### config.mk
export PLATFORM = ihp-sg13g2
export DESIGN_NAME = reprog_mem_arbiter_flat
export DESIGN_NICKNAME = d
export VERILOG_FILES = /design/src/rtl/reprog_mem_arbiter_if.sv /design/src/rtl/reprog_mem_arbiter.sv /design/src/flat_wrapper.sv
export SDC_FILE = /design/constraint.sdc
export NUM_CORES = 1
export LEC_CHECK = 0
export ABC_AREA = 1
export BUFFER_PORTS_ARGS = -buffer_cell sg13g2_buf_4
export CORE_UTILIZATION = 57
export DETAILED_ROUTE_END_ITERATION = 8
export GPL_TIMING_DRIVEN = 1
export MAX_ROUTING_LAYER = Metal4
export PLACE_DENSITY_LB_ADDON = 0.05
export SLEW_MARGIN = 25
export SYNTH_ARGS = -nofsm -noshare
export SYNTH_HDL_FRONTEND = slang
export SYNTH_SLANG_ARGS = --single-unit
export TNS_END_PERCENT = 50
### constraint.sdc
create_clock -name clk_50mhz -period 2.55 [get_ports clk_50mhz]
set_clock_uncertainty 0.05 [all_clocks]
set_input_delay 0.3825 -clock clk_50mhz [delete_from_list [all_inputs] [get_ports clk_50mhz]]
set_output_delay 0.3825 -clock clk_50mhz [all_outputs]
set_load 0.05 [all_outputs]
### src/rtl/reprog_mem_arbiter_if.sv
// Signal bundle shared by the reprogramming arbiter, its two requesters and the memory port.
// master = arbiter side, slave = requesters plus memory controller.
interface reprog_mem_arbiter_if #(
   parameter int FIFO_DEPTH = 4
);
   localparam int LEVEL_W = $clog2(FIFO_DEPTH) + 1;

   logic [22:0]        prog_addr;
   logic [31:0]        prog_data;
   logic               prog_write;
   logic               cpu_hold;
   logic               cpu_req;
   logic               cpu_we;
   logic [22:0]        cpu_addr;
   logic [31:0]        cpu_wdata;
   logic [31:0]        cpu_rdata;
   logic               cpu_ack;
   logic               mem_req;
   logic               mem_we;
   logic [22:0]        mem_addr;
   logic [31:0]        mem_wdata;
   logic [31:0]        mem_rdata;
   logic               mem_done;
   logic               prog_overflow;
   logic [22:0]        prog_words;
   logic [LEVEL_W-1:0] fifo_level;

   modport master (
      input  prog_addr, prog_data, prog_write,
      input  cpu_hold, cpu_req, cpu_we, cpu_addr, cpu_wdata,
      input  mem_rdata, mem_done,
      output cpu_rdata, cpu_ack,
      output mem_req, mem_we, mem_addr, mem_wdata,
      output prog_overflow, prog_words, fifo_level
   );

   modport slave (
      output prog_addr, prog_data, prog_write,
      output cpu_hold, cpu_req, cpu_we, cpu_addr, cpu_wdata,
      output mem_rdata, mem_done,
      input  cpu_rdata, cpu_ack,
      input  mem_req, mem_we, mem_addr, mem_wdata,
      input  prog_overflow, prog_words, fifo_level
   );
endinterface

### src/rtl/reprog_mem_arbiter.sv
// Shares one 32-bit memory port between the UART reprogramming stream and the CPU bus.
// Reprogramming words are de-duplicated by address, queued, and granted with a bounded burst.
module reprog_mem_arbiter #(
   parameter logic [22:0] INIT_ADDR  = 23'h7fffff,
   parameter int          FIFO_DEPTH = 4,
   parameter int          PROG_BURST = 8
) (
   input  logic                 clk_50mhz,
   input  logic                 rst,
   reprog_mem_arbiter_if.master arb_bus
);

   localparam int PTR_W   = $clog2(FIFO_DEPTH);
   localparam int LVL_W   = PTR_W + 1;
   localparam int BURST_W = $clog2(PROG_BURST + 1);

   typedef enum logic [1:0] {IDLE, PROG, CPU} state_t;

   typedef struct packed {
      logic [22:0] addr;
      logic [31:0] data;
   } prog_word_t;

   state_t               state, state_nxt;
   prog_word_t           fifo_mem [FIFO_DEPTH];
   prog_word_t           fifo_head;
   logic [PTR_W-1:0]     rd_ptr, wr_ptr;
   logic [LVL_W-1:0]     level;
   logic [22:0]          last_addr;
   logic [BURST_W-1:0]   burst_cnt;
   logic                 fifo_empty, fifo_full;
   logic                 cpu_eligible, new_word;
   logic                 grant_prog, grant_cpu;
   logic                 push, pop, drop;

   assign fifo_empty   = (level == '0);
   assign fifo_full    = (level == LVL_W'(FIFO_DEPTH));
   assign fifo_head    = fifo_mem[rd_ptr];
   assign cpu_eligible = arb_bus.cpu_req && !arb_bus.cpu_hold && !arb_bus.cpu_ack;
   assign new_word     = arb_bus.prog_write && (arb_bus.prog_addr != last_addr);

   // The pop reads the registered head, so it never races with this cycle's capture.
   assign pop  = grant_prog;
   assign push = new_word && (!fifo_full || pop);
   assign drop = new_word && fifo_full && !pop;

   assign arb_bus.fifo_level = level;

   always_ff @(posedge clk_50mhz) begin
      // NOTE: sequential state uses non-blocking assignments so every register samples pre-edge values.
      if (rst) state <= IDLE;
      else     state <= state_nxt;
   end

   always_comb begin
      // NOTE: defaults come first so no path through the case leaves a variable unassigned (no latch).
      state_nxt  = state;
      grant_prog = 1'b0;
      grant_cpu  = 1'b0;
      case (state)
         IDLE: begin
            if (!fifo_empty && (burst_cnt < BURST_W'(PROG_BURST) || !cpu_eligible)) begin
               state_nxt  = PROG;
               grant_prog = 1'b1;
            end else if (cpu_eligible) begin
               state_nxt = CPU;
               grant_cpu = 1'b1;
            end
         end
         PROG, CPU: if (arb_bus.mem_done) state_nxt = IDLE;
         default:   state_nxt = IDLE;
      endcase
   end

   // NOTE: the FIFO storage has no reset; occupancy and pointers alone decide what is valid.
   always_ff @(posedge clk_50mhz) begin
      if (push) fifo_mem[wr_ptr] <= '{addr: arb_bus.prog_addr, data: arb_bus.prog_data};
   end

   always_ff @(posedge clk_50mhz) begin
      if (rst) begin
         rd_ptr <= '0;
         wr_ptr <= '0;
         level  <= '0;
      end else begin
         if (push) wr_ptr <= wr_ptr + PTR_W'(1);
         if (pop)  rd_ptr <= rd_ptr + PTR_W'(1);
         if (push && !pop)      level <= level + LVL_W'(1);
         else if (pop && !push) level <= level - LVL_W'(1);
      end
   end

   always_ff @(posedge clk_50mhz) begin
      if (rst) begin
         arb_bus.mem_req       <= 1'b0;
         arb_bus.mem_we        <= 1'b0;
         arb_bus.mem_addr      <= '0;
         arb_bus.mem_wdata     <= '0;
         arb_bus.cpu_ack       <= 1'b0;
         arb_bus.cpu_rdata     <= '0;
         arb_bus.prog_overflow <= 1'b0;
         arb_bus.prog_words    <= '0;
         last_addr             <= INIT_ADDR;
         burst_cnt             <= '0;
      end else begin
         arb_bus.cpu_ack <= 1'b0;
         last_addr       <= arb_bus.prog_write ? arb_bus.prog_addr : INIT_ADDR;
         if (drop) arb_bus.prog_overflow <= 1'b1;

         if (grant_prog) begin
            arb_bus.mem_req   <= 1'b1;
            arb_bus.mem_we    <= 1'b1;
            arb_bus.mem_addr  <= fifo_head.addr;
            arb_bus.mem_wdata <= fifo_head.data;
            if (burst_cnt != BURST_W'(PROG_BURST)) burst_cnt <= burst_cnt + BURST_W'(1);
         end else if (grant_cpu) begin
            arb_bus.mem_req   <= 1'b1;
            arb_bus.mem_we    <= arb_bus.cpu_we;
            arb_bus.mem_addr  <= arb_bus.cpu_addr;
            arb_bus.mem_wdata <= arb_bus.cpu_wdata;
            burst_cnt         <= '0;
         end
         if (state == IDLE && fifo_empty) burst_cnt <= '0;

         if (state != IDLE && arb_bus.mem_done) begin
            arb_bus.mem_req <= 1'b0;
            if (state == PROG) begin
               arb_bus.prog_words <= arb_bus.prog_words + 23'd1;
            end else begin
               arb_bus.cpu_ack <= 1'b1;
               if (!arb_bus.mem_we) arb_bus.cpu_rdata <= arb_bus.mem_rdata;
            end
         end
      end
   end

endmodule
### src/flat_wrapper.sv
// flat-port wrapper written by rule: the top's interface ports become plain ports
module reprog_mem_arbiter_flat 
#(
   parameter logic [22:0] INIT_ADDR  = 23'h7fffff,
   parameter int          FIFO_DEPTH = 4,
   parameter int          PROG_BURST = 8
)
  (clk_50mhz, rst, arb_bus_prog_addr, arb_bus_prog_data, arb_bus_prog_write, arb_bus_cpu_hold, arb_bus_cpu_req, arb_bus_cpu_we, arb_bus_cpu_addr, arb_bus_cpu_wdata, arb_bus_mem_rdata, arb_bus_mem_done, arb_bus_cpu_rdata, arb_bus_cpu_ack, arb_bus_mem_req, arb_bus_mem_we, arb_bus_mem_addr, arb_bus_mem_wdata, arb_bus_prog_overflow, arb_bus_prog_words, arb_bus_fifo_level);
  reprog_mem_arbiter_if #(.FIFO_DEPTH(FIFO_DEPTH)) arb_bus_i ();
  input  logic clk_50mhz;
  input  logic rst;
  input wire logic [$bits(arb_bus_i.prog_addr)-1:0] arb_bus_prog_addr;
  input wire logic [$bits(arb_bus_i.prog_data)-1:0] arb_bus_prog_data;
  input wire logic [$bits(arb_bus_i.prog_write)-1:0] arb_bus_prog_write;
  input wire logic [$bits(arb_bus_i.cpu_hold)-1:0] arb_bus_cpu_hold;
  input wire logic [$bits(arb_bus_i.cpu_req)-1:0] arb_bus_cpu_req;
  input wire logic [$bits(arb_bus_i.cpu_we)-1:0] arb_bus_cpu_we;
  input wire logic [$bits(arb_bus_i.cpu_addr)-1:0] arb_bus_cpu_addr;
  input wire logic [$bits(arb_bus_i.cpu_wdata)-1:0] arb_bus_cpu_wdata;
  input wire logic [$bits(arb_bus_i.mem_rdata)-1:0] arb_bus_mem_rdata;
  input wire logic [$bits(arb_bus_i.mem_done)-1:0] arb_bus_mem_done;
  output wire logic [$bits(arb_bus_i.cpu_rdata)-1:0] arb_bus_cpu_rdata;
  output wire logic [$bits(arb_bus_i.cpu_ack)-1:0] arb_bus_cpu_ack;
  output wire logic [$bits(arb_bus_i.mem_req)-1:0] arb_bus_mem_req;
  output wire logic [$bits(arb_bus_i.mem_we)-1:0] arb_bus_mem_we;
  output wire logic [$bits(arb_bus_i.mem_addr)-1:0] arb_bus_mem_addr;
  output wire logic [$bits(arb_bus_i.mem_wdata)-1:0] arb_bus_mem_wdata;
  output wire logic [$bits(arb_bus_i.prog_overflow)-1:0] arb_bus_prog_overflow;
  output wire logic [$bits(arb_bus_i.prog_words)-1:0] arb_bus_prog_words;
  output wire logic [$bits(arb_bus_i.fifo_level)-1:0] arb_bus_fifo_level;
  assign arb_bus_i.prog_addr = arb_bus_prog_addr;
  assign arb_bus_i.prog_data = arb_bus_prog_data;
  assign arb_bus_i.prog_write = arb_bus_prog_write;
  assign arb_bus_i.cpu_hold = arb_bus_cpu_hold;
  assign arb_bus_i.cpu_req = arb_bus_cpu_req;
  assign arb_bus_i.cpu_we = arb_bus_cpu_we;
  assign arb_bus_i.cpu_addr = arb_bus_cpu_addr;
  assign arb_bus_i.cpu_wdata = arb_bus_cpu_wdata;
  assign arb_bus_i.mem_rdata = arb_bus_mem_rdata;
  assign arb_bus_i.mem_done = arb_bus_mem_done;
  assign arb_bus_cpu_rdata = arb_bus_i.cpu_rdata;
  assign arb_bus_cpu_ack = arb_bus_i.cpu_ack;
  assign arb_bus_mem_req = arb_bus_i.mem_req;
  assign arb_bus_mem_we = arb_bus_i.mem_we;
  assign arb_bus_mem_addr = arb_bus_i.mem_addr;
  assign arb_bus_mem_wdata = arb_bus_i.mem_wdata;
  assign arb_bus_prog_overflow = arb_bus_i.prog_overflow;
  assign arb_bus_prog_words = arb_bus_i.prog_words;
  assign arb_bus_fifo_level = arb_bus_i.fifo_level;
  reprog_mem_arbiter #(.INIT_ADDR(INIT_ADDR), .FIFO_DEPTH(FIFO_DEPTH), .PROG_BURST(PROG_BURST)) u_core (.clk_50mhz(clk_50mhz), .rst(rst), .arb_bus(arb_bus_i));
endmodule
After elaboration in Yosys (flattened, before gate mapping)

Memory sizes are Yosys's and may differ from the RTL's. A register that Yosys moved wholly into a read port is not among the register bits.
Index checks and enable logic that the tools add are counted.

Equality and inequality tests: 8
Add/subtract/negate cells: 6
Bitwise logic cells: 4
Div/mod/pow operators: 0
Order comparisons: 1
Reductions and logical operators: 34
Multiplexer cells: 27
$mul: 0
Shifts and indexed selects: 0

Operators with widths:

| kind                  | number |
|---|---|
| $mux 32               | 2 |
| $mux 23               | 2 |
| $add 23x1->23 const B | 1 |
| $ne 23x23->1          | 1 |
| $mux 1                | 12 |
| $mux 4                | 3 |
| $logic_and 1x1->1     | 11 |
| $mux 2                | 5 |
| $reduce_or 2->1       | 5 |
| $logic_not 1->1       | 7 |
| $mux 3                | 2 |
| $reduce_and 2->1      | 3 |
| $reduce_bool 2->1     | 3 |
| $add 2x1->2 const B   | 2 |
| $add 4x1->4 const B   | 1 |
| $lt 4x4->1 const B    | 1 |
| $ne 2x2->1 const B    | 2 |
| $ne 4x4->1 const B    | 1 |
| $not 1->1             | 4 |
| $pmux 2 s2            | 1 |
| $add 3x1->3 const B   | 1 |
| $eq 3x3->1 const B    | 1 |
| $logic_not 3->1       | 1 |
| $ne 3x1->1 const B    | 1 |
| 6 further kinds       | 7 |

Register bits: 150
Bits in latches: 0
Memories: 1
Output and inout bits: 117
Input bits: 149
Memory bits (writable): 220
Memory bits (read-only): 0

Memories:

| name            | depth | width | read ports | clocked after memory_dff | write ports | RTL line                 | RTL |
|---|---|---|---|---|---|---|---|
| u_core.fifo_mem | 4     | 55    | 1          | 1                        | 1           | reprog_mem_arbiter.sv:25 | `prog_word_t fifo_mem [FIFO_DEPTH];` |

Depth between registers and ports, before layout

Gate-level depths: netlist of run 1.

Depth after elaboration: 14
Depth in mapped cells: 16

Worst setup path after synthesis of run 1

No wires, ideal clock.

Kind: input-to-reg
Start: input arb_bus_mem_done
End: register, netlist name u_core.arb_bus.prog_words[21]
Required time: 2,380 ps
Setup time: 120 ps
Arrival time: 1,748 ps
Stages: 11
Path slack: 632 ps
Path through: nand3_1 > nor2_2 > nand4_1 > nor3_2 > nand4_1 > nor3_2 > nand3_1 > nor3_2 > and2_1 > nor2_2 > nor2_2

Cells in the longest elaborated chain, start to end: 2

Ends and longest elaborated chain:

| element                           | RTL line                  | RTL |
|---|---|---|
| from (decl)                       | flat_wrapper.sv:21        | `input wire logic [$bits(arb_bus_i.mem_done)-1:0] arb_bus_mem_done;` |
| $logic_and 1x1->1                 | reprog_mem_arbiter.sv:125 | `if (state != IDLE && arb_bus.mem_done) begin` |
| $reduce_and 2->1 (no source line) | n/a                       |  |

Every way passes these cells.
A chain may end at the register's enable or synchronous reset.

Worst setup path in the final report of run 1

Start: register u_core.last_addr[19]
End: memory u_core.fifo_mem[1][22] (netlist bit)

Cells in the longest elaborated chain, start to end: 5

Ends and longest elaborated chain:

| element                      | RTL line                  | RTL |
|---|---|---|
| from (decl)                  | reprog_mem_arbiter.sv:29  | `logic [22:0] last_addr;` |
| from (signal assigned)       | reprog_mem_arbiter.sv:107 | `last_addr <= arb_bus.prog_write ? arb_bus.prog_addr : INIT_ADDR;` |
| $ne 23x23->1                 | reprog_mem_arbiter.sv:40  | `assign new_word = arb_bus.prog_write && (arb_bus.prog_addr != last_addr);` |
| $logic_and 1x1->1            | reprog_mem_arbiter.sv:40  |  |
| $logic_and 1x1->1            | reprog_mem_arbiter.sv:44  | `assign push = new_word && (!fifo_full \|\| pop);` |
| $mux 1                       | reprog_mem_arbiter.sv:77  | `if (push) fifo_mem[wr_ptr] <= '{addr: arb_bus.prog_addr, data: arb_bus.prog_data};` |
| $mux 1 (implied by the code) | reprog_mem_arbiter.sv:77  |  |
| to (decl)                    | reprog_mem_arbiter.sv:25  |  |

Every way passes these cells.

==> impl_metrics.env, run 1 <==
export IMPL_synth_top_cell_by_area="dfrbpq_1"
export IMPL_taps=0
export IMPL_h_tree_depth=3
export IMPL_placed_area_um2=37550
export IMPL_synth_top_area_share_pct=59.96
export IMPL_cts_resized=0
export IMPL_die_w_um=265.9
export IMPL_post_drt_wl_per_cell_um=24.91
export IMPL_dpl_worst_slack_ps=127.5
export IMPL_setup_viol=0
export IMPL_grt_pass1_vias=14850
export IMPL_clkTransAtPathRegs_ps=30
export IMPL_core_area_um2=52250
export IMPL_endpoint_kind="flop"
export IMPL_powerDensity_nw_per_um2=541.2
export IMPL_rrSetupSlack_ps=430
export IMPL_vias=14620
export IMPL_crit_type="reg -> reg"
export IMPL_dieArea_um2=70720
export IMPL_yosysSeqAreaShare_pct=59.96
export IMPL_post_cts_setup_buffer_count=0
export IMPL_drt_metal2_wl_um=34410
export IMPL_area_growth_pct=31.44
export IMPL_critPathMaxStageDelay_ps=310
export IMPL_syn_area_um2=30400
export IMPL_path_cells="xor2_1, nor4_1, nand4_1, nor2_1, nand2_1, nand2_1, nor2_1, nand2_1, inv_1, nand2_1, buf_4, buf_2, buf_1, nand2_1, o21ai_1"
export IMPL_crit_path_start="u_core.last_addr[19]"
export IMPL_ys_types=27
export IMPL_grt_setup_unrepaired="no"
export IMPL_p_leak_nw=1051
export IMPL_postSynthAreaPerCell_um2=16.32
export IMPL_reg2regPathDepth=15
export IMPL_endpoint="u_core.fifo_mem[1][22]"
export IMPL_yosys_area_share_simple_pct=13.60
export IMPL_max_freq_ghz=0.4722
export IMPL_clk_latency_ps=320
export IMPL_grt_ovfl_total=0
export IMPL_vias_per_cell=5.554
export IMPL_drt_pass1_iter_count=5
export IMPL_antenna_found_initial=0
export IMPL_root_buffer="buf_8"
export IMPL_outcome="completed"
export IMPL_grt_max_degree=9
export IMPL_drcViolationCount=0
export IMPL_synthTopCellsByCount="dfrbpq_1 (372), nand2_1 (365), a21oi_1 (309)"
export IMPL_ys_warn_count=1
export IMPL_die_h_um=265.9
export IMPL_synthCells=1863
export IMPL_timing_rr_start="u_core.last_addr[19]"
export IMPL_synth_flop_cell="dfrbpq_1"
export IMPL_drv_fanout=0
export IMPL_hpwl_um=52420
export IMPL_io_pin_count=266
export IMPL_routabilityCongestion=0.6198
export IMPL_critPathSlowestCell="nor4_1"
export IMPL_row_count=60
export IMPL_hold_buffers=0
export IMPL_slew_violations=0
export IMPL_synth_most_common_cell="dfrbpq_1"
export IMPL_drt_initial_drc_count=738
export IMPL_crit_cells=15
export IMPL_r2r_end="u_core.fifo_mem[1][22]"
export IMPL_cp_arrival_ps=2250
export IMPL_postRouteAntennaNets=0
export IMPL_synthXorXnorAreaFrac_pct=0.9074
export IMPL_finalCriticalPeriod_ps=2118
export IMPL_critPathBufInv=4
export IMPL_yosys_top_cells_area="dfrbpq_1 (60%), a21oi_1 (9.2%), nand2_1 (8.7%)"
export IMPL_critPathRequiredTime_ps=2690
export IMPL_tightest_slew_ps=351.1
export IMPL_drv_cap=0
export IMPL_hp_class="in -> reg"
export IMPL_finalNetCount=2781
export IMPL_track_usage_pct=16.41
export IMPL_final_layout_size_suffix_gt1_share_pct=13.53
export IMPL_hold_viol=0
export IMPL_timing_final_ws_setup_ps=432.3
export IMPL_clock_sinks=372
export IMPL_port_buffers=265
export IMPL_n_antenna_cell=0
export IMPL_fin_tns_setup_ps=0
export IMPL_finalCritPeriodShare_pct=83.05
export IMPL_start_util_pct=58.17
export IMPL_tritoncts="done"
export IMPL_design_area_um2=39950
export IMPL_slew_headroom_pct=86.00
export IMPL_power_mw=21.62
export IMPL_vdd_drop_max_mv=9.421
export IMPL_cp_start_kind="flop"
export IMPL_synth_comb_area_leader="compound AO/OA/AOI/OAI gates"
export IMPL_synth_compound_area_share_pct=19.63
export IMPL_drt_total_wl_um=65560
export IMPL_grt_pass1_wl_um=100700
export IMPL_routed_wl_metal4_um=1734
export IMPL_crit_family="simple AND/OR/NAND/NOR gates"
export IMPL_wl_metal3_um=29410
export IMPL_synthMuxAreaShare_pct=0
export IMPL_cts_inserted_buffers=56
export IMPL_synth_ff_latch_count=372
export IMPL_crit_path_frequent_cell="nand2_1"
export IMPL_cts_buffer_depth=3
export IMPL_cp_max_fo=8
power breakdown:
group	switching, mW	internal, mW	total (mW)
Clock	1.65	2.98	4.64
Combinational	3.63	1.86	5.50
Sequential	0.771	10.7	11.5
cells in the final DEF, fill, tap and decap left out:
cell type,instances
nand2b_1,2
inv_1,149
nor2b_2,1
buf_8,10
and2_1,2
buf_2,19
a21oi_1,309
nand2_1,365
nand3b_1,2
a22oi_1,48
o21ai_1,288
a221oi_1,2
nor3_2,3
xnor2_1,9
buf_16,48
nor4_1,3
buf_4,268
nor2_2,3
xor2_1,10
nand3_1,14
dfrbpq_1,372
nor2b_1,5
nand2_2,1
nand2b_2,1
inv_4,2
nand4_1,5
tiehi,372
buf_1,185
nor2_1,98
and3_1,2
nor3_1,34
routing by layer:
metal | track usage (%) | part of all wire, %
Metal5 | - | 0
Metal4 | 0.03657 | 2.6
Metal3 | 19.20 | 45
Metal2 | 29.29 | 52
kinds of logic (layout without fill, tap and decap cells):
logic type | count (synthesis) | count (layout)
flip-flops | 372 | 372
buffers and inverters | 283 | 681
other | 1 | 372
AO/OA/AOI/OAI | 647 | 647
AND/OR/NAND/NOR | 541 | 541
XOR/XNOR | 19 | 19
worst min-delay path: stages:
cell and delay, ps:
buf_4 60, inv_1 30, a221oi_1 60
state kept, by name, summed over array words and instances, names as in the netlist, named ones only:
| signal | cells |
|---|---|
| u_core.wr_ptr | 2 |
| u_core.arb_bus.mem_req | 1 |
| u_core.arb_bus.mem_wdata | 32 |
| u_core.state | 2 |
| u_core.burst_cnt | 4 |
| u_core.rd_ptr | 2 |
| u_core.arb_bus.cpu_rdata | 32 |
| u_core.arb_bus.mem_addr | 23 |
| u_core.last_addr | 23 |
| u_core.arb_bus.fifo_level | 3 |
| u_core.fifo_mem | 220 |
| u_core.arb_bus.cpu_ack | 1 |
| u_core.arb_bus.prog_overflow | 1 |
| u_core.arb_bus.mem_we | 1 |
| u_core.arb_bus.prog_words | 23 |
worst min-delay path by stage:
stage,from,end,cells after the start
detailed placement,u_core.fifo_mem[2][16],u_core.fifo_mem[2][16],2
global placement,u_core.fifo_mem[1][2],u_core.fifo_mem[1][2],2
global route,arb_bus_cpu_we,u_core.arb_bus.mem_we,3
floorplan,u_core.fifo_mem[0][16],u_core.fifo_mem[0][16],2
finish,arb_bus_cpu_we,u_core.arb_bus.mem_we,3
CTS,arb_bus_cpu_we,u_core.arb_bus.mem_we,3
area by class of cell:
type                            count  area, um2
Clock inverter                      1      10.89
Tie cell                          372       2700
Inverter                          150      821.9
Sequential cell                   372      18220
Multi-Input combinational cell   1207      10380
Fill cell                        2254      12300
Clock buffer                       57       2390
Timing Repair Buffer              473       5429
per-stage QoR:
| step | hold WS, ps | util [%] | cells |
|---|---|---|---|
| 2_1_floorplan | 217.9 | - | 2234 |
| 3_3_place_gp | 227.5 | 71.86 | 2574 |
| 3_5_place_dp | 231.6 | 71.86 | 2574 |
| 4_1_cts | 174.9 | 76.46 | 2632 |
| 5_1_grt | 161.0 | 76.46 | 2632 |
| 6_report | 196.8 | 76.46 | 2632 |
No activity file was read; power rests on OpenSTA's default activity.
==> inputs of run 2 (changes only) <==
ABC_AREA = 0   (was 1)
clock period = 2.07 ns   (was 2.55 ns; I/O delays follow)
==> impl_metrics.env, run 2 <==
export IMPL_row_count=61
export IMPL_critPathRequiredTime_ps=2220
export IMPL_finalCritPeriodShare_pct=89.83
export IMPL_drv_fanout=0
export IMPL_tightest_slew_ps=390.3
export IMPL_hpwl_um=45430
export IMPL_postRouteAntennaNets=0
export IMPL_hold_viol=0
export IMPL_fillers=2172
export IMPL_r2r_end="u_core.fifo_mem[1][37]"
export IMPL_pwr_share_clk_pct=24.0
export IMPL_track_usage_pct=14.34
export IMPL_syn_area_um2=31340
export IMPL_max_flop_register="u_core.fifo_mem"
export IMPL_synthCells=1329
export IMPL_clkTransAtPathRegs_ps=30
export IMPL_cts_inserted_buffers=56
export IMPL_taps=0
export IMPL_drv_cap=0
export IMPL_p_seq_share_pct=52.2
export IMPL_io_pin_count=266
export IMPL_area_growth_pct=28.88
export IMPL_endpoint_kind="flop"
export IMPL_yosysSeqAreaShare_pct=58.16
export IMPL_vias=11130
export IMPL_min_path_cells=3
export IMPL_grt_pass1_vias=12300
export IMPL_hold_buffers=0
export IMPL_synth_top_cell_by_area="dfrbpq_1"
export IMPL_drt_total_wl_um=57900
export IMPL_die_w_um=269.5
export IMPL_crit_type="reg -> reg"
export IMPL_slew_violations=0
export IMPL_cp_start_kind="flop"
export IMPL_dieArea_um2=72610
export IMPL_h_tree_depth=3
export IMPL_power_internal_mw=18.24
export IMPL_synth_top_area_share_pct=58.16
export IMPL_post_drt_wl_per_cell_um=28.30
export IMPL_ys_warn_count=1
export IMPL_die_h_um=269.5
export IMPL_synth_ff_latch_count=372
export IMPL_start_util_pct=58.14
export IMPL_p_leak_nw=1167
export IMPL_finalCriticalPeriod_ps=1859
export IMPL_endpoint="u_core.fifo_mem[1][37]"
export IMPL_final_layout_size_suffix_gt1_share_pct=18.52
export IMPL_finalNetCount=2195
export IMPL_share_comb_of_total_power_pct=23.8
export IMPL_postSynthAreaPerCell_um2=23.58
export IMPL_tritoncts="done"
export IMPL_grt_setup_unrepaired="no"
export IMPL_synth_flop_cell="dfrbpq_1"
export IMPL_root_buffer="buf_8"
export IMPL_setup_viol=0
export IMPL_cts_buffer_depth=3
export IMPL_drcViolationCount=0
export IMPL_ys_types=33
export IMPL_powerDensity_nw_per_um2=587.1
export IMPL_timing_rr_start="u_core.last_addr[9]"
export IMPL_cts_resized=0
export IMPL_reg_largest_list="u_core.fifo_mem: 220 flops, u_core.arb_bus.cpu_rdata: 32 flops, u_core.arb_bus.mem_wdata: 32 flops"
export IMPL_drt_initial_drc_count=448
export IMPL_reg2regPathDepth=11
export IMPL_cp_arrival_ps=2010
export IMPL_vdd_drop_max_mv=6.845
export IMPL_routabilityCongestion=0.6370
export IMPL_drt_pass1_iter_count=4
export IMPL_port_buffers=265
export IMPL_netSwitchingFraction_pct=23.08
export IMPL_core_area_um2=53900
export IMPL_power_mw=23.71
export IMPL_rrSetupSlack_ps=210
export IMPL_largest_reg_flops=220
export IMPL_grt_max_degree=9
export IMPL_max_freq_ghz=0.5378
export IMPL_switching_power_mw=5.472
export IMPL_cp_max_fo=8
export IMPL_layout_common_cells="dfrbpq_1 (372), tiehi (372), buf_4 (278)"
export IMPL_synthTopCellsByCount="dfrbpq_1 (372), mux2_1 (265), nor2_1 (148)"
export IMPL_post_cts_setup_buffer_count=0
export IMPL_grt_pass1_wl_um=88710
export IMPL_clk_latency_ps=320
export IMPL_outcome="completed"
export IMPL_n_antenna_cell=0
export IMPL_slew_headroom_pct=84.43
export IMPL_fin_tns_setup_ps=0
export IMPL_crit_path_start="u_core.last_addr[9]"
export IMPL_synth_most_common_cell="dfrbpq_1"
export IMPL_vias_per_cell=5.440
export IMPL_clock_sinks=372
export IMPL_fin_hold_ws_ps=114.6
export IMPL_yosys_top_cells_area="dfrbpq_1 (58%), mux2_1 (15%), mux4_1 (6.7%)"
export IMPL_hp_class="in -> reg"
export IMPL_antenna_found_initial=0
export IMPL_grt_ovfl_total=0
==> run 2: cell count changes after synthesis, moves of 22 or more <==
cell      delta
buf_2       +26
a22oi_1     -46
mux2_1     +265
mux4_1      +55
nand2_1    -284
xor2_1      +23
inv_1      -121
buf_1       -80
buf_8       +26
nand2b_1    +22
nor3_1      +26
nor2_1      +50
a21oi_1    -257
o21ai_1    -279
==> run 2: routing by layer <==
layer,track usage (%),vias to the layer above,routed length [um]
Metal5,-,-,0
Metal4,0,0,752
Metal3,17.58,98,27250
Metal2,24.57,4997,29900
Metal1,-,6035,-
==> run 2: worst min-delay path by stage <==
| stage | endpoint | slack, ps | from |
|---|---|---|---|
| final | u_core.arb_bus.cpu_rdata[30] | 110 | arb_bus_mem_rdata[30] |
| after global routing | u_core.arb_bus.cpu_rdata[15] | 80 | arb_bus_mem_rdata[15] |
| after CTS | u_core.arb_bus.cpu_rdata[30] | 80 | arb_bus_mem_rdata[30] |
| after detailed placement | u_core.arb_bus.cpu_rdata[7] | 240 | u_core.arb_bus.cpu_rdata[7] |
| after global placement | u_core.arb_bus.cpu_rdata[7] | 240 | u_core.arb_bus.cpu_rdata[7] |
| after floorplan | u_core.state[0] | 230 | u_core.state[1] |
==> run 2: through the flow <==
stage | std cells | cell area (um2) | utilization, % | setup slack (ps)
6_report | 2046 | 40390 | 74.93 | 210.6
5_1_grt | 2046 | 40390 | 74.93 | 99.97
4_1_cts | 2046 | 40390 | 74.93 | 192.1
3_5_place_dp | 1988 | 37990 | 70.48 | 14.06
3_3_place_gp | 1988 | 37990 | 70.48 | 22.03
2_1_floorplan | 1700 | 34030 | - | 431.4
==> run 2: cell type report <==
| type | instances | area (um2) | area share [%] |
|---|---|---|---|
| clock buffers | 57 | 2390 | 5.917 |
| clock inverters | 1 | 10.89 | 0.02696 |
| inverters | 28 | 152.4 | 0.3774 |
| multi-input cells | 809 | 11360 | 28.13 |
| flip-flops and latches | 372 | 18220 | 45.12 |
| tie cells | 372 | 2700 | 6.685 |
| repair buffers | 407 | 5548 | 13.74 |
==> run 2: power groups by stage <==
stage                     clock network (mW)  registers (mW)  logic (mW)
after floorplan                            0            12.9        3.40
after global placement                     0            12.4        5.54
after detailed placement                   0            12.5        5.63
after CTS                               5.74            12.4        5.67
after global routing                    6.00            12.5        6.10
final                                   5.69            12.4        5.64
==> run 2: worst max-delay path: stages (launching register included) <==
cell      delay (ps)
dfrbpq_1         170
xor2_1           100
nor4_1           240
buf_1            150
nand4_1          140
buf_4            120
o21ai_1           90
buf_2            120
or3_1            140
buf_8            120
buf_1            120
mux2_1           180
==> run 2: kinds of logic (layout without fill, tap and decap cells) <==
kind of cell | after synthesis | count (layout) | synth area share [%]
AO/OA/AOI/OAI | 77 | 77 | 2.472
XOR/XNOR | 49 | 49 | 2.270
buffers and inverters | 147 | 493 | 5.564
flip-flops | 372 | 372 | 58.16
multiplexers | 320 | 320 | 22.03
other | 1 | 372 | 0.02316
AND/OR/NAND/NOR | 363 | 363 | 9.484
==> inputs of run 3 (changes only) <==
PLACE_DENSITY = 0.78   (was unset)
PLACE_DENSITY_LB_ADDON = unset   (was 0.05)
==> impl_metrics.env, run 3 (synthesis gave the netlist of run 2 again) <==
export IMPL_slew_violations=0
export IMPL_row_count=61
export IMPL_finalNetCount=2194
export IMPL_power_internal_mw=18.25
export IMPL_grt_pass1_wl_um=90350
export IMPL_netSwitchingFraction_pct=23.29
export IMPL_clk_latency_ps=320
export IMPL_fillers=2120
export IMPL_routed_wl_metal4_um=651
export IMPL_cp_start_kind="flop"
export IMPL_drt_total_wl_um=58910
export IMPL_h_tree_depth=3
export IMPL_tritoncts="done"
export IMPL_slew_headroom_pct=77.36
export IMPL_drt_pass1_iter_count=5
export IMPL_grt_max_degree=9
export IMPL_antenna_found_initial=0
export IMPL_powerDensity_nw_per_um2=589.8
export IMPL_vias=11260
export IMPL_cts_inserted_buffers=56
export IMPL_max_freq_ghz=0.5445
export IMPL_drv_cap=0
export IMPL_crit_type="reg -> reg"
export IMPL_dpl_worst_slack_ps=28.86
export IMPL_largest_reg_flops=220
export IMPL_max_flop_register="u_core.fifo_mem"
export IMPL_cts_buffer_depth=3
export IMPL_clock_sinks=372
export IMPL_hold_viol=0
export IMPL_finalCritPeriodShare_pct=88.72
export IMPL_crit_path_start="u_core.last_addr[15]"
export IMPL_tightest_slew_ps=567.7
export IMPL_post_drt_wl_per_cell_um=28.81
export IMPL_p_leak_nw=1183
export IMPL_start_util_pct=58.14
export IMPL_hp_start="arb_bus_mem_rdata[8]"
export IMPL_final_layout_size_suffix_gt1_share_pct=18.53
export IMPL_drcViolationCount=0
export IMPL_routabilityCongestion=0.6299
export IMPL_dieArea_um2=72610
export IMPL_track_usage_pct=14.53
export IMPL_die_w_um=269.5
export IMPL_n_antenna_cell=0
export IMPL_clkTransAtPathRegs_ps=30
export IMPL_outcome="completed"
export IMPL_vias_per_cell=5.505
export IMPL_grt_pass1_vias=12480
export IMPL_timing_final_ws_setup_ps=233.5
export IMPL_timing_rr_start="u_core.last_addr[15]"
export IMPL_vdd_drop_max_mv=9.654
export IMPL_endpoint_kind="flop"
export IMPL_drv_fanout=0
export IMPL_fin_tns_setup_ps=0
export IMPL_cp_arrival_ps=1990
export IMPL_cts_resized=0
export IMPL_core_area_um2=53900
export IMPL_wl_metal3_um=27280
export IMPL_hold_buffers=0
export IMPL_p_seq_share_pct=52.1
export IMPL_reg_largest_list="u_core.fifo_mem: 220 flops, u_core.arb_bus.cpu_rdata: 32 flops, u_core.arb_bus.mem_wdata: 32 flops"
export IMPL_layout_common_cells="dfrbpq_1 (372), tiehi (372), buf_4 (272)"
export IMPL_hp_class="in -> reg"
export IMPL_hpwl_um=46230
export IMPL_finalCriticalPeriod_ps=1837
export IMPL_post_cts_setup_buffer_count=0
export IMPL_grt_ovfl_total=0
export IMPL_grt_setup_unrepaired="no"
export IMPL_die_h_um=269.5
export IMPL_postRouteAntennaNets=0
export IMPL_io_pin_count=266
export IMPL_switching_power_mw=5.540
export IMPL_pwr_share_clk_pct=23.9
export IMPL_setup_viol=0
export IMPL_cp_max_fo=6
export IMPL_critPathRequiredTime_ps=2220
export IMPL_port_buffers=265
export IMPL_taps=0
export IMPL_drt_initial_drc_count=421
export IMPL_drt_metal2_wl_um=30980
export IMPL_area_growth_pct=28.71
export IMPL_root_buffer="buf_8"
export IMPL_share_comb_of_total_power_pct=24.0
run 3: final timing paths:
path	cells past startpoint	slack, ps	endpoint
worst max-delay path	9	230	u_core.fifo_mem[0][44]
worst max register to register	9	230	u_core.fifo_mem[0][44]
worst min-delay path	3	110	u_core.arb_bus.cpu_rdata[8]
worst min register to register	2	250	u_core.arb_bus.cpu_rdata[20]
run 3: power groups by stage:
stage | clock (mW) | sequential [mW] | combinational [mW]
after floorplan | 0 | 12.9 | 3.40
after global placement | 0 | 12.4 | 5.57
after detailed placement | 0 | 12.5 | 5.66
after CTS | 5.73 | 12.4 | 5.71
after global routing | 5.98 | 12.5 | 6.14
final | 5.69 | 12.4 | 5.71
run 3: layout make-up:
class / count / area, um2 / area share [%]
clock buffers: 57 / 2390 / 5.925
clock inverters: 1 / 10.89 / 0.02699
inverters: 28 / 152.4 / 0.3779
multi-input cells: 809 / 11360 / 28.17
flip-flops and latches: 372 / 18220 / 45.18
tie cells: 372 / 2700 / 6.694
repair buffers: 406 / 5494 / 13.62
run 3: per-stage QoR:
step / power, mW / hold WS [ps] / utilization (%) / std cells / instance area, um2
floorplan: 16.32 / 233.3 / - / 1700 / 34030
global placement: 17.99 / 238.3 / 70.37 / 1987 / 37930
detailed placement: 18.14 / 243.8 / 70.37 / 1987 / 37930
CTS: 23.85 / 78.97 / 74.83 / 2045 / 40330
global route: 24.65 / 77.17 / 74.83 / 2045 / 40330
finish: 23.79 / 105.3 / 74.83 / 2045 / 40330
run 3: layer usage:
metal | track usage (%) | up-vias | part of all wire (%)
Metal4 | 0.09463 | 0 | 1.1
Metal5 | - | - | 0
Metal3 | 17.57 | 94 | 46
Metal2 | 25.12 | 5131 | 53
Metal1 | - | 6032 | -
run 3: worst max-delay path: stages (launching register included):
cell      delay [ps]
dfrbpq_1         180
xor2_1           110
nor4_1            80
buf_1             80
nand4_1           60
o21ai_1          140
nor4_1           490
buf_4            270
buf_8            100
mux2_1           150
